<file path="src/rtl/two_b_pkg.sv">
// Shared constants and the truth-table lookup for the two_b four-input function block.
package two_b_pkg;

  localparam logic [15:0] TWO_B_DEFAULT_TT = 16'hC1EA;
  localparam int          IDX_W            = 4;
  localparam int          NUM_MT           = 1 << IDX_W;

  function automatic logic tt_lookup(input logic [NUM_MT-1:0] tt,
                                     input logic [IDX_W-1:0]  idx);
    return tt[idx];
  endfunction

endpackage

</file>
<file path="src/rtl/two_b_cov.sv">
// Minterm coverage tracker: sticky per-minterm seen bits plus a registered all-seen flag.
module two_b_cov
  import two_b_pkg::*;
(
  input  logic              clk,
  input  logic              rst,
  input  logic              in_valid,
  input  logic [IDX_W-1:0]  idx,
  output logic [NUM_MT-1:0] seen,
  output logic              all_seen
);

  logic [NUM_MT-1:0] hit_p0;
  logic [NUM_MT-1:0] seen_nxt_p0;
  logic [NUM_MT-1:0] seen_p1;
  logic              all_p1;

  // Stage p0: fold the incoming sample into the coverage map before it is registered,
  // so all_seen rises on the same edge that records the final minterm.
  always_comb begin
    hit_p0      = in_valid ? (NUM_MT'(1) << idx) : '0;
    seen_nxt_p0 = seen_p1 | hit_p0;
  end

  // Stage p1
  always_ff @(posedge clk) begin
    if (rst) begin
      seen_p1 <= '0;
      all_p1  <= 1'b0;
    end else begin
      seen_p1 <= seen_nxt_p0;
      all_p1  <= &seen_nxt_p0;
    end
  end

  assign seen     = seen_p1;
  assign all_seen = all_p1;

endmodule

</file>
<file path="src/rtl/two_b.sv">
// Four-input Boolean function f = TRUTH_TABLE[{A,B,C,D}] with a registered, valid-qualified copy.
module two_b
  import two_b_pkg::*;
#(
  parameter logic [15:0] TRUTH_TABLE = TWO_B_DEFAULT_TT
) (
  input  logic        clk,
  input  logic        rst,
  input  logic        A,
  input  logic        B,
  input  logic        C,
  input  logic        D,
  input  logic        in_valid,
  output logic        f,
  output logic        f_q,
  output logic        out_valid,
  output logic [15:0] seen,
  output logic        all_seen
);

  logic [IDX_W-1:0] idx_p0;
  logic             f_p0;
  logic             f_p1;
  logic             vld_p1;

  // Stage p0: pure lookup, no clock or valid dependence.
  always_comb begin
    idx_p0 = {A, B, C, D};
    f_p0   = tt_lookup(TRUTH_TABLE, idx_p0);
  end

  // Stage p1: f_q follows f every cycle; out_valid alone says whether it means anything.
  always_ff @(posedge clk) begin
    if (rst) begin
      f_p1   <= 1'b0;
      vld_p1 <= 1'b0;
    end else begin
      f_p1   <= f_p0;
      vld_p1 <= in_valid;
    end
  end

  two_b_cov u_cov (
    .clk      (clk),
    .rst      (rst),
    .in_valid (in_valid),
    .idx      (idx_p0),
    .seen     (seen),
    .all_seen (all_seen)
  );

  assign f         = f_p0;
  assign f_q       = f_p1;
  assign out_valid = vld_p1;

endmodule

</file>
<file path="config.mk">
export PLATFORM = asap7
export DESIGN_NAME = two_b
export DESIGN_NICKNAME = d
export VERILOG_FILES = /design/src/rtl/two_b_pkg.sv /design/src/rtl/two_b_cov.sv /design/src/rtl/two_b.sv
export SDC_FILE = /design/constraint.sdc
export NUM_CORES = 1
export LEC_CHECK = 0
export ABC_AREA = 1
export BUFFER_PORTS_ARGS = -buffer_cell BUFx2_ASAP7_75t_R
export CAP_MARGIN = 20
export CORE_MARGIN = 1
export CORE_UTILIZATION = 30
export CORNER = TC
export CTS_BUF_LIST = BUFx4_ASAP7_75t_R
export CTS_CLUSTER_SIZE = 14
export DETAILED_ROUTE_END_ITERATION = 6
export GPL_TIMING_DRIVEN = 0
export RECOVER_POWER = 100
export SKIP_LAST_GASP = 1
export SLEW_MARGIN = 20
export SYNTH_ARGS = -nofsm -noshare
export SYNTH_HDL_FRONTEND = slang
export SYNTH_HIERARCHICAL = 1
export SYNTH_MINIMUM_KEEP_SIZE = 0
export SYNTH_SLANG_ARGS = --single-unit
</file>
<file path="constraint.sdc">
# times in ps, capacitances in fF
create_clock -name clk -period 192 [get_ports clk]
set_clock_uncertainty 10 [all_clocks]
set_input_delay 0 -clock clk [delete_from_list [all_inputs] [get_ports clk]]
set_output_delay 0 -clock clk [all_outputs]
set_load 1 [all_outputs]
</file>
==> results of run 1 <==
==> critical path, stage by stage (launching register included) <==
cell,delay [ps]
DFFHQNx1,52
INVx1,14
AOI21x1,20
NOR2x1,18
NAND3x1,23
NOR3x1,17
==> power by group through the flow <==
stage	Sequential (mW)	Clock [mW]	Combinational, mW
after floorplan	0.126	0	0.0304
after detailed placement	0.126	0	0.0408
after global routing	0.122	0.0714	0.0465
after global placement	0.126	0	0.0404
after CTS	0.121	0.0687	0.0447
final	0.121	0.0670	0.0441
==> synthesized netlist by cell type <==
| cell type | instances | area (um^2) |
|---|---|---|
| INVx4 | 2 | 0.175 |
| NOR2x2 | 3 | 0.437 |
| DFFHQNx1 | 19 | 5.54 |
| NAND2x1 | 7 | 0.612 |
| AO21x1 | 1 | 0.0875 |
| AOI21x1 | 11 | 1.28 |
| NAND3x1 | 5 | 0.802 |
| INVx2 | 3 | 0.175 |
| BUFx2 | 1 | 0.0729 |
| NOR2x1 | 19 | 1.66 |
| BUFx12f | 1 | 0.262 |
| AND2x4 | 2 | 0.292 |
| NOR3x1 | 7 | 1.12 |
| INVx3 | 1 | 0.0729 |
| INVx1 | 23 | 1.01 |
| AND2x2 | 6 | 0.525 |
| NAND2x2 | 1 | 0.146 |
| BUFx6f | 2 | 0.292 |
| OAI21x1 | 5 | 0.583 |
==> cells by family (layout without fill, tap and decap cells) <==
logic type / count (synthesis) / in the layout / synth area share [%]
flops: 19 / 19 / 36.6
compound gates: 17 / 17 / 12.9
buf+inv: 33 / 74 / 13.6
simple gates: 50 / 50 / 37.0
==> placed cells by master (no fill, tap or decap), drive strengths merged <==
| cell type | count |
|---|---|
| BUF | 44 |
| INV | 30 |
| NOR2 | 22 |
| DFFHQN | 19 |
| AOI21 | 11 |
| NAND2 | 8 |
| AND2 | 8 |
| NOR3 | 7 |
| NAND3 | 5 |
| OAI21 | 5 |
| AO21 | 1 |
==> cell type report <==
class / instances / share of cell area [%]
multi-input cells: 67 / 38.3
flip-flops and latches: 19 / 28.1
clock buffers: 3 / 1.55
repair buffers: 37 / 13.7
well taps: 52 / 7.69
plain buffers: 4 / 3.18
inverters: 29 / 7.17
clock inverters: 1 / 0.296
==> how the worst min path moves through the flow <==
stage | slack [ps] | endpoint | cells after the start
floorplan | -15 | f_q | 1
global placement | 10 | f_q | 2
detailed placement | 10 | f_q | 2
CTS | 0.3 | f_q | 5
global route | 4 | f_q | 5
finish | 1 | f_q | 5
==> sequential cells by signal, indices dropped and copies added (netlist names) <==
signal / flops
f_q: 1
u_cov/all_seen: 1
u_cov/seen: 16
out_valid: 1
==> routing by layer <==
metal / part of all wire [%] / vias up / GRT usage, %
M1: - / 434 / -
M2: 40 / 477 / 8.40
M3: 49 / 38 / 8.57
M4: 9.4 / 14 / 2.16
M5: 1.6 / 0 / 0.859
M6: 0 / 0 / 0
M7: 0 / - / 0
==> results.json, run 1 <==
{
  "crit_type": "flip-flop to flip-flop",
  "pwr-share-seq_pct": 52.2,
  "grt_pass1_vias": 1013,
  "grt.overflow.total": 0,
  "post_dp_cell_area_um2": 18.6,
  "syn_area_um2": 15.1,
  "rows": 26,
  "utilization_pct": 39.7,
  "tns_ps": 0,
  "r2r_end": "u_cov/all_seen",
  "yosysUniqueCellTypes": 19,
  "clock_path_buffers": 2,
  "die_w_um": 9.11,
  "seq_area_frac_synth_pct": 36.6,
  "synthCells": 119,
  "fmax_mhz": 6290,
  "p_int_mw": 0.168,
  "clkSinkCount": 19,
  "worstRegToRegCells": 5,
  "start_kind": "flip-flop",
  "drt-m2-wl_um": 98,
  "clockPowerShare_pct": 28.8,
  "status": "finished clean",
  "worstPathArrival_ps": 196,
  "start_util_pct": 30.5,
  "pre_cts_slack_ps": 14.0,
  "cp_max_fo": 2,
  "clk_pin_slew_ps": 22,
  "cp-end-kind": "flip-flop",
  "multi_input_area_um2": 7.55,
  "route.detailed.drc": 0,
  "numCtsBuffers": 3,
  "clk_root_buffer_cell": "BUFx4",
  "final_nets": 168,
  "setup_viol": 0,
  "postSynthAreaPerCell_um2": 0.127,
  "ys_ff_latch": 19,
  "antenna_cells": 0,
  "whs_ps": 1.15,
  "coreArea_um2": 49.7,
  "crit_path_start": "u_cov/seen[8]",
  "slew_violations": 0,
  "peakVddDrop_uv": 2310,
  "grt_usage_pct": 4.13,
  "routed-wl-m3_um": 119,
  "ioPinCount": 27,
  "die-area_um2": 82.9,
  "p_sw_share_pct": 27.7,
  "dieHeight_um": 9.11,
  "grt_pass1_wl_um": 422,
  "vias_per_cell": 4.54,
  "crit_path_end": "u_cov/all_seen",
  "rsz0062_at_grt": "false",
  "drt_first_pass_iters": 2,
  "hp-class": "input pin to flip-flop",
  "regArea_um2": 5.54,
  "dr_wl_m4_um": 23,
  "gp_congestion": 0.507,
  "fin_crit_ps": 159,
  "max-slew-margin-rel_pct": 83.2,
  "vias": 963,
  "min_from": "C",
  "fill_cells": 261,
  "r2r_start": "u_cov/seen[8]",
  "drive_gt1_share_pct": 38.8,
  "htree_levels": 1,
  "required_ps": 229,
  "post-route-period-util_pct": 82.8,
  "hold_viol": 0,
  "fin_ws_ps": 33.1,
  "place_hpwl_um": 207,
  "drtIter0Drc": 11,
  "finalNonFillerCells": 212,
  "clk_latency_ps": 52,
  "rrSetupSlack_ps": 33,
  "cap_violations": 0,
  "syn-num-nets": 126,
  "power_frac_comb_pct": 19.0,
  "worst_slew_pin_slew_ps": 53.6,
  "synthToLayoutAreaGrowth_pct": 30.1,
  "wire_per_inst_um": 1.16,
  "cts_resized": 0,
  "drt-total-wl_um": 245,
  "ant_nets": 0,
  "grt_max_degree": 12,
  "yosysWarnings": 33,
  "cts_setup_buffers": 0,
  "p_total_mw": 0.233,
  "stdcell_area_um2": 19.7,
  "p_per_area_mw_per_mm2": 11800,
  "cts_tree": "built",
  "io_buffers": 26,
  "p_sw_mw": 0.0644,
  "leakagePower_nw": 16.3,
  "hold_buffers": 11,
  "dpl.cell_count": 197
}
No activity file was read; power rests on OpenSTA's default activity.
==> run 2, diff against run 1 <==
==> constraint.sdc (replaced) <==
# times in ps, capacitances in fF
create_clock -name clk -period 130 [get_ports clk]
set_clock_uncertainty 10 [all_clocks]
set_input_delay 0 -clock clk [delete_from_list [all_inputs] [get_ports clk]]
set_output_delay 0 -clock clk [all_outputs]
set_load 1 [all_outputs]
==> run 2 against run 1 <==
Sequential power increased by 49%. First-iteration DRC count decreased by 36%. Core utilization increased by 2.5 points. The run now ends with negative setup slack unresolved. Cell count increased by 4.2%. Critical path depth unchanged. Register-to-register slack got worse by 60 ps. Non-clock buffer count increased by 9. Sequential share of layout area decreased by 1.7 points. Largest power group unchanged. Clock power increased by 61%.
==> results.json, run 2 (synthesis gave the netlist of run 1 again) <==
{
  "cp_max_fo": 2,
  "multi_input_area_um2": 7.61,
  "crit_type": "flip-flop to flip-flop",
  "stdcell_area_um2": 21.0,
  "grt_usage_pct": 4.49,
  "peakVddDrop_uv": 3490,
  "ioPinCount": 27,
  "post_dp_cell_area_um2": 18.7,
  "start_kind": "flip-flop",
  "vias_per_cell": 4.57,
  "worstRegToRegCells": 5,
  "die-area_um2": 82.9,
  "cp-end-kind": "flip-flop",
  "status": "finished with violations",
  "fin_ws_ps": -26.7,
  "path_cells": "INVx2 > AOI21x1 > NOR2x1 > NAND3x1 > NOR3x1",
  "rsz0062_at_grt": "true",
  "fin_crit_ps": 157,
  "worstPathArrival_ps": 193,
  "crit_path_end": "u_cov/all_seen",
  "layout_commonest_cell": "BUFx3",
  "fill_cells": 272,
  "mostFrequentLayoutCells": "BUFx3 (26), BUFx2 (21), NOR2x1 (19), DFFHQNx1 (19), INVx1 (17)",
  "final_nets": 177,
  "rrSetupSlack_ps": -27,
  "grt_pass1_vias": 1146,
  "rows": 26,
  "gp_congestion": 0.509,
  "synthToLayoutAreaGrowth_pct": 38.3,
  "max-slew-margin-rel_pct": 82.9,
  "coreArea_um2": 49.7,
  "grt_pass1_wl_um": 461,
  "r2r_start": "u_cov/seen[6]",
  "clkSinkCount": 19,
  "clk_pin_slew_ps": 21,
  "r2r_end": "u_cov/all_seen",
  "numCtsBuffers": 3,
  "clk_root_buffer_cell": "BUFx4",
  "setup_viol": 26,
  "ant_nets": 0,
  "hold_viol": 0,
  "place_hpwl_um": 209,
  "cap_violations": 0,
  "clock_path_buffers": 2,
  "fmax_mhz": 6380,
  "hp-class": "input pin to flip-flop",
  "grt_max_degree": 11,
  "wire_per_inst_um": 1.20,
  "largest_reg_flops": 16,
  "leakagePower_nw": 19.4,
  "drt-total-wl_um": 265,
  "clk_latency_ps": 51,
  "dieHeight_um": 9.11,
  "cp_slowest_cell": "DFFHQNx1",
  "slew_violations": 0,
  "grt.overflow.total": 0,
  "htree_levels": 1,
  "io_buffers": 26,
  "cpPeakStageDelay_ps": 56,
  "p_per_area_mw_per_mm2": 17200,
  "required_ps": 166,
  "drtIter0Drc": 7,
  "crit_path_start": "u_cov/seen[6]",
  "dpl.cell_count": 197,
  "drive_gt1_share_pct": 46.2,
  "violations": "negative setup slack",
  "antenna_cells": 0,
  "route.detailed.drc": 0,
  "start_util_pct": 30.5,
  "drt_first_pass_iters": 2,
  "die_w_um": 9.11,
  "worst_slew_pin_slew_ps": 54.9,
  "regArea_um2": 5.54,
  "vias": 1010,
  "post-route-period-util_pct": 121,
  "cts_tree": "built",
  "finalNonFillerCells": 221
}
## run 2: worst min path at each step
stage | from | endpoint | slack (ps) | depth (start not counted)
floorplan | rst | f_q | -15 | 1
global route | D | u_cov/seen[10] | 3 | 5
global placement | rst | f_q | 10 | 2
CTS | D | u_cov/seen[10] | 1 | 5
finish | D | u_cov/seen[10] | 0.2 | 5
detailed placement | rst | f_q | 10 | 2
## run 2: area by class of cell
| class | count | area share (%) |
|---|---|---|
| clock buffers | 4 | 1.95 |
| plain buffers | 4 | 2.99 |
| flip-flops and latches | 19 | 26.4 |
| inverters | 29 | 7.24 |
| repair buffers | 46 | 17.8 |
| multi-input cells | 67 | 36.3 |
| well taps | 52 | 7.24 |
## run 2: metal layers
layer | share of wire [%] | GRT usage [%] | wire length [um]
M2 | 39 | 8.77 | 104
M3 | 50 | 9.76 | 133
M4 | 7.9 | 2.00 | 21
M5 | 1.9 | 1.13 | 5
M6 | 0 | 0 | 0
M7 | 0 | 0 | 0
## run 2: critical path: cells and delay by family (launching register included)
kind | cells | cell delay, ps
AO/OA/AOI/OAI | 1 | 19
AND/OR/NAND/NOR | 3 | 55
buffers and inverters | 1 | 11
flip-flops | 1 | 56
## run 2: through the flow
stage	total power [mW]	TNS [ps]	utilization [%]	hold slack (ps)	worst slack (ps)
floorplan	0.232	-18.0	-	-15.3	-18.0
global placement	0.247	-232	37.6	10.3	-49.0
detailed placement	0.248	-261	37.6	10.3	-51.1
CTS	0.362	-384	41.8	0.958	-25.7
global route	0.369	-490	42.2	2.74	-31.4
finish	0.360	-368	42.2	0.214	-26.7
## run 2: power by group
part           total [mW]  switching, mW  internal [mW]  leakage, nW
combinational      0.0721         0.0402         0.0319         14.8
sequential          0.180        0.00200          0.178         4.19
clock               0.108         0.0526         0.0554        0.477
total               0.360         0.0948          0.265         19.4
## run 2: what timing repair did
item,in CTS,in global routing
pin swaps,7,2
endpoints found under the hold margin,13,0
hold buffers,13,0
setup buffers,5,4
gates resized for setup,18,2
endpoints found under the setup margin,20,25
==> run 3, diff against run 2 <==
--- a/config.mk
+++ b/config.mk
@@ -7,14 +7,15 @@
 export LEC_CHECK = 0
 export ABC_AREA = 1
 export BUFFER_PORTS_ARGS = -buffer_cell BUFx2_ASAP7_75t_R
-export CAP_MARGIN = 20
 export CORE_MARGIN = 1
 export CORE_UTILIZATION = 30
 export CORNER = TC
 export CTS_BUF_LIST = BUFx4_ASAP7_75t_R
 export CTS_CLUSTER_SIZE = 14
 export DETAILED_ROUTE_END_ITERATION = 6
+export GPL_ROUTABILITY_DRIVEN = 0
 export GPL_TIMING_DRIVEN = 0
+export PLACE_DENSITY = 0.54
 export RECOVER_POWER = 100
 export SKIP_LAST_GASP = 1
 export SLEW_MARGIN = 20
==> run 3 against run 2 <==
The run still ends with negative setup slack unresolved. Clock power fell by 8%. Sequential cell count unchanged. Maximum frequency is 0.41% higher. Count of clock-buffer cells in the layout down 1. Largest power group unchanged. Critical endpoint unchanged.
==> results.json, run 3 (synthesis gave the netlist of run 1 again) <==
{
  "status": "finished with violations",
  "violations": "negative setup slack",
  "vias_per_cell": 4.53,
  "p_sw_share_pct": 27.9,
  "die-area_um2": 82.9,
  "path_cells": "INVx1 > AOI21x1 > NOR3x1 > NAND2x1 > NOR3x1",
  "grt_pass1_wl_um": 441,
  "dieHeight_um": 9.11,
  "slew_violations": 0,
  "htree_levels": 1,
  "cpPeakStageDelay_ps": 53,
  "wire_per_inst_um": 1.18,
  "p_total_mw": 0.349,
  "finalNonFillerCells": 218,
  "pwr-share-seq_pct": 51.4,
  "p_sw_mw": 0.0974,
  "ioPinCount": 27,
  "dpl.cell_count": 197,
  "grt.overflow.total": 0,
  "start_kind": "flip-flop",
  "p_int_mw": 0.252,
  "peakVddDrop_uv": 3340,
  "drive_gt1_share_pct": 45.2,
  "crit_type": "flip-flop to flip-flop",
  "synthToLayoutAreaGrowth_pct": 36.1,
  "clkSinkCount": 19,
  "regArea_um2": 5.54,
  "rows": 26,
  "drt-total-wl_um": 258,
  "fill_cells": 272,
  "numCtsBuffers": 3,
  "rsz0062_at_grt": "true",
  "coreArea_um2": 49.7,
  "clk_latency_ps": 52,
  "mostFrequentLayoutCells": "BUFx2 (23), BUFx3 (21), NOR2x1 (19), DFFHQNx1 (19), INVx1 (17)",
  "die_w_um": 9.11,
  "vias": 987,
  "hold_viol": 0,
  "cap_violations": 0,
  "drt_first_pass_iters": 2,
  "layout_commonest_cell": "BUFx2",
  "ant_nets": 0,
  "cts_tree": "built",
  "cp_slowest_cell": "DFFHQNx1",
  "grt_pass1_vias": 1013,
  "pre_cts_slack_ps": -50.7,
  "worstPathArrival_ps": 195,
  "post-route-period-util_pct": 120,
  "io_buffers": 26,
  "clk_root_buffer_cell": "BUFx4",
  "p_per_area_mw_per_mm2": 17000,
  "clk_pin_slew_ps": 23,
  "start_util_pct": 30.5,
  "setup_viol": 22,
  "max-slew-margin-rel_pct": 82.9,
  "required_ps": 169,
  "critPathMostFrequentCell": "NOR3x1",
  "hp-class": "input pin to flip-flop",
  "largest_reg_flops": 16,
  "cp_max_fo": 2,
  "worst_slew_pin_slew_ps": 54.8,
  "clockPowerShare_pct": 28.5,
  "grt_usage_pct": 4.41,
  "grt_max_degree": 12,
  "fin_crit_ps": 156,
  "fin_ws_ps": -26.1,
  "multi_input_area_um2": 7.61,
  "power_frac_comb_pct": 20.1,
  "place_hpwl_um": 206,
  "cp-end-kind": "flip-flop",
  "leakagePower_nw": 18.6,
  "route.detailed.drc": 0,
  "drtIter0Drc": 22,
  "clock_path_buffers": 2,
  "fmax_mhz": 6410,
  "antenna_cells": 0,
  "final_nets": 174
}
run 3: cell types whose count changed in the layout (fill, tap and decap cells not counted):
cell   before  now
BUFx4       4    3
BUFx2      21   23
BUFx3      26   21
INVx2       9   10
run 3: critical path: cells and delay by family, from the launching register on:
| family | cells | cell delay (ps) |
|---|---|---|
| buffers and inverters | 1 | 15 |
| AO/OA/AOI/OAI | 1 | 21 |
| flip-flops | 1 | 53 |
| AND/OR/NAND/NOR | 3 | 54 |
run 3: power by group through the flow:
stage          Clock, mW  Combinational (mW)  Sequential (mW)
3_5_place_dp           0              0.0604            0.187
2_1_floorplan          0              0.0450            0.187
4_1_cts            0.102              0.0703            0.180
6_report          0.0996              0.0704            0.179
3_3_place_gp           0              0.0602            0.187
5_1_grt            0.106              0.0740            0.180
run 3: area by class of cell:
type                       count  area share, %
clock buffer                   3           1.49
timing repair buffer          43           16.7
inverter                      29           7.36
clock inverter                 1          0.283
sequential                    19           26.9
buffer                         4           3.04
multi-input combinational     67           36.9
tap                           52           7.36
run 3: worst paths after layout:
kind / cells past startpoint / startpoint / slack, ps / end
max: 5 / u_cov/seen[12] / -26 / u_cov/all_seen
min: 5 / D / 0.3 / u_cov/seen[8]
max reg2reg: 5 / u_cov/seen[12] / -26 / u_cov/all_seen
min reg2reg: 3 / u_cov/seen[6] / 57 / u_cov/seen[6]
run 3: routing by layer:
| metal | GRT usage [%] | wire length (um) | part of all wire, % | up-vias |
|---|---|---|---|---|
| M1 | - | - | - | 446 |
| M2 | 9.21 | 107 | 41 | 493 |
| M3 | 8.17 | 116 | 45 | 36 |
| M4 | 3.24 | 29 | 11 | 12 |
| M5 | 0.967 | 4 | 1.6 | 0 |
| M6 | 0 | 0 | 0 | 0 |
| M7 | 0 | 0 | 0 | - |
run 3: metrics by stage:
stage	hold slack [ps]	area (um^2)	setup TNS (ps)	util [%]
6_report	0.273	20.6	-382	41.5
3_3_place_gp	10.5	18.7	-246	37.6
4_1_cts	0.0463	20.5	-402	41.3
5_1_grt	1.48	20.6	-484	41.5
3_5_place_dp	10.1	18.7	-252	37.6
2_1_floorplan	-15.3	15.3	-18.0	-
run 3: timing repair:
action                     in CTS  in global routing
resized for setup              18                  2
hold buffers                   14                  0
setup buffers                   2                  1
pin swaps                       3                  2
setup endpoints to repair      20                 23
hold endpoints to repair       13                  0
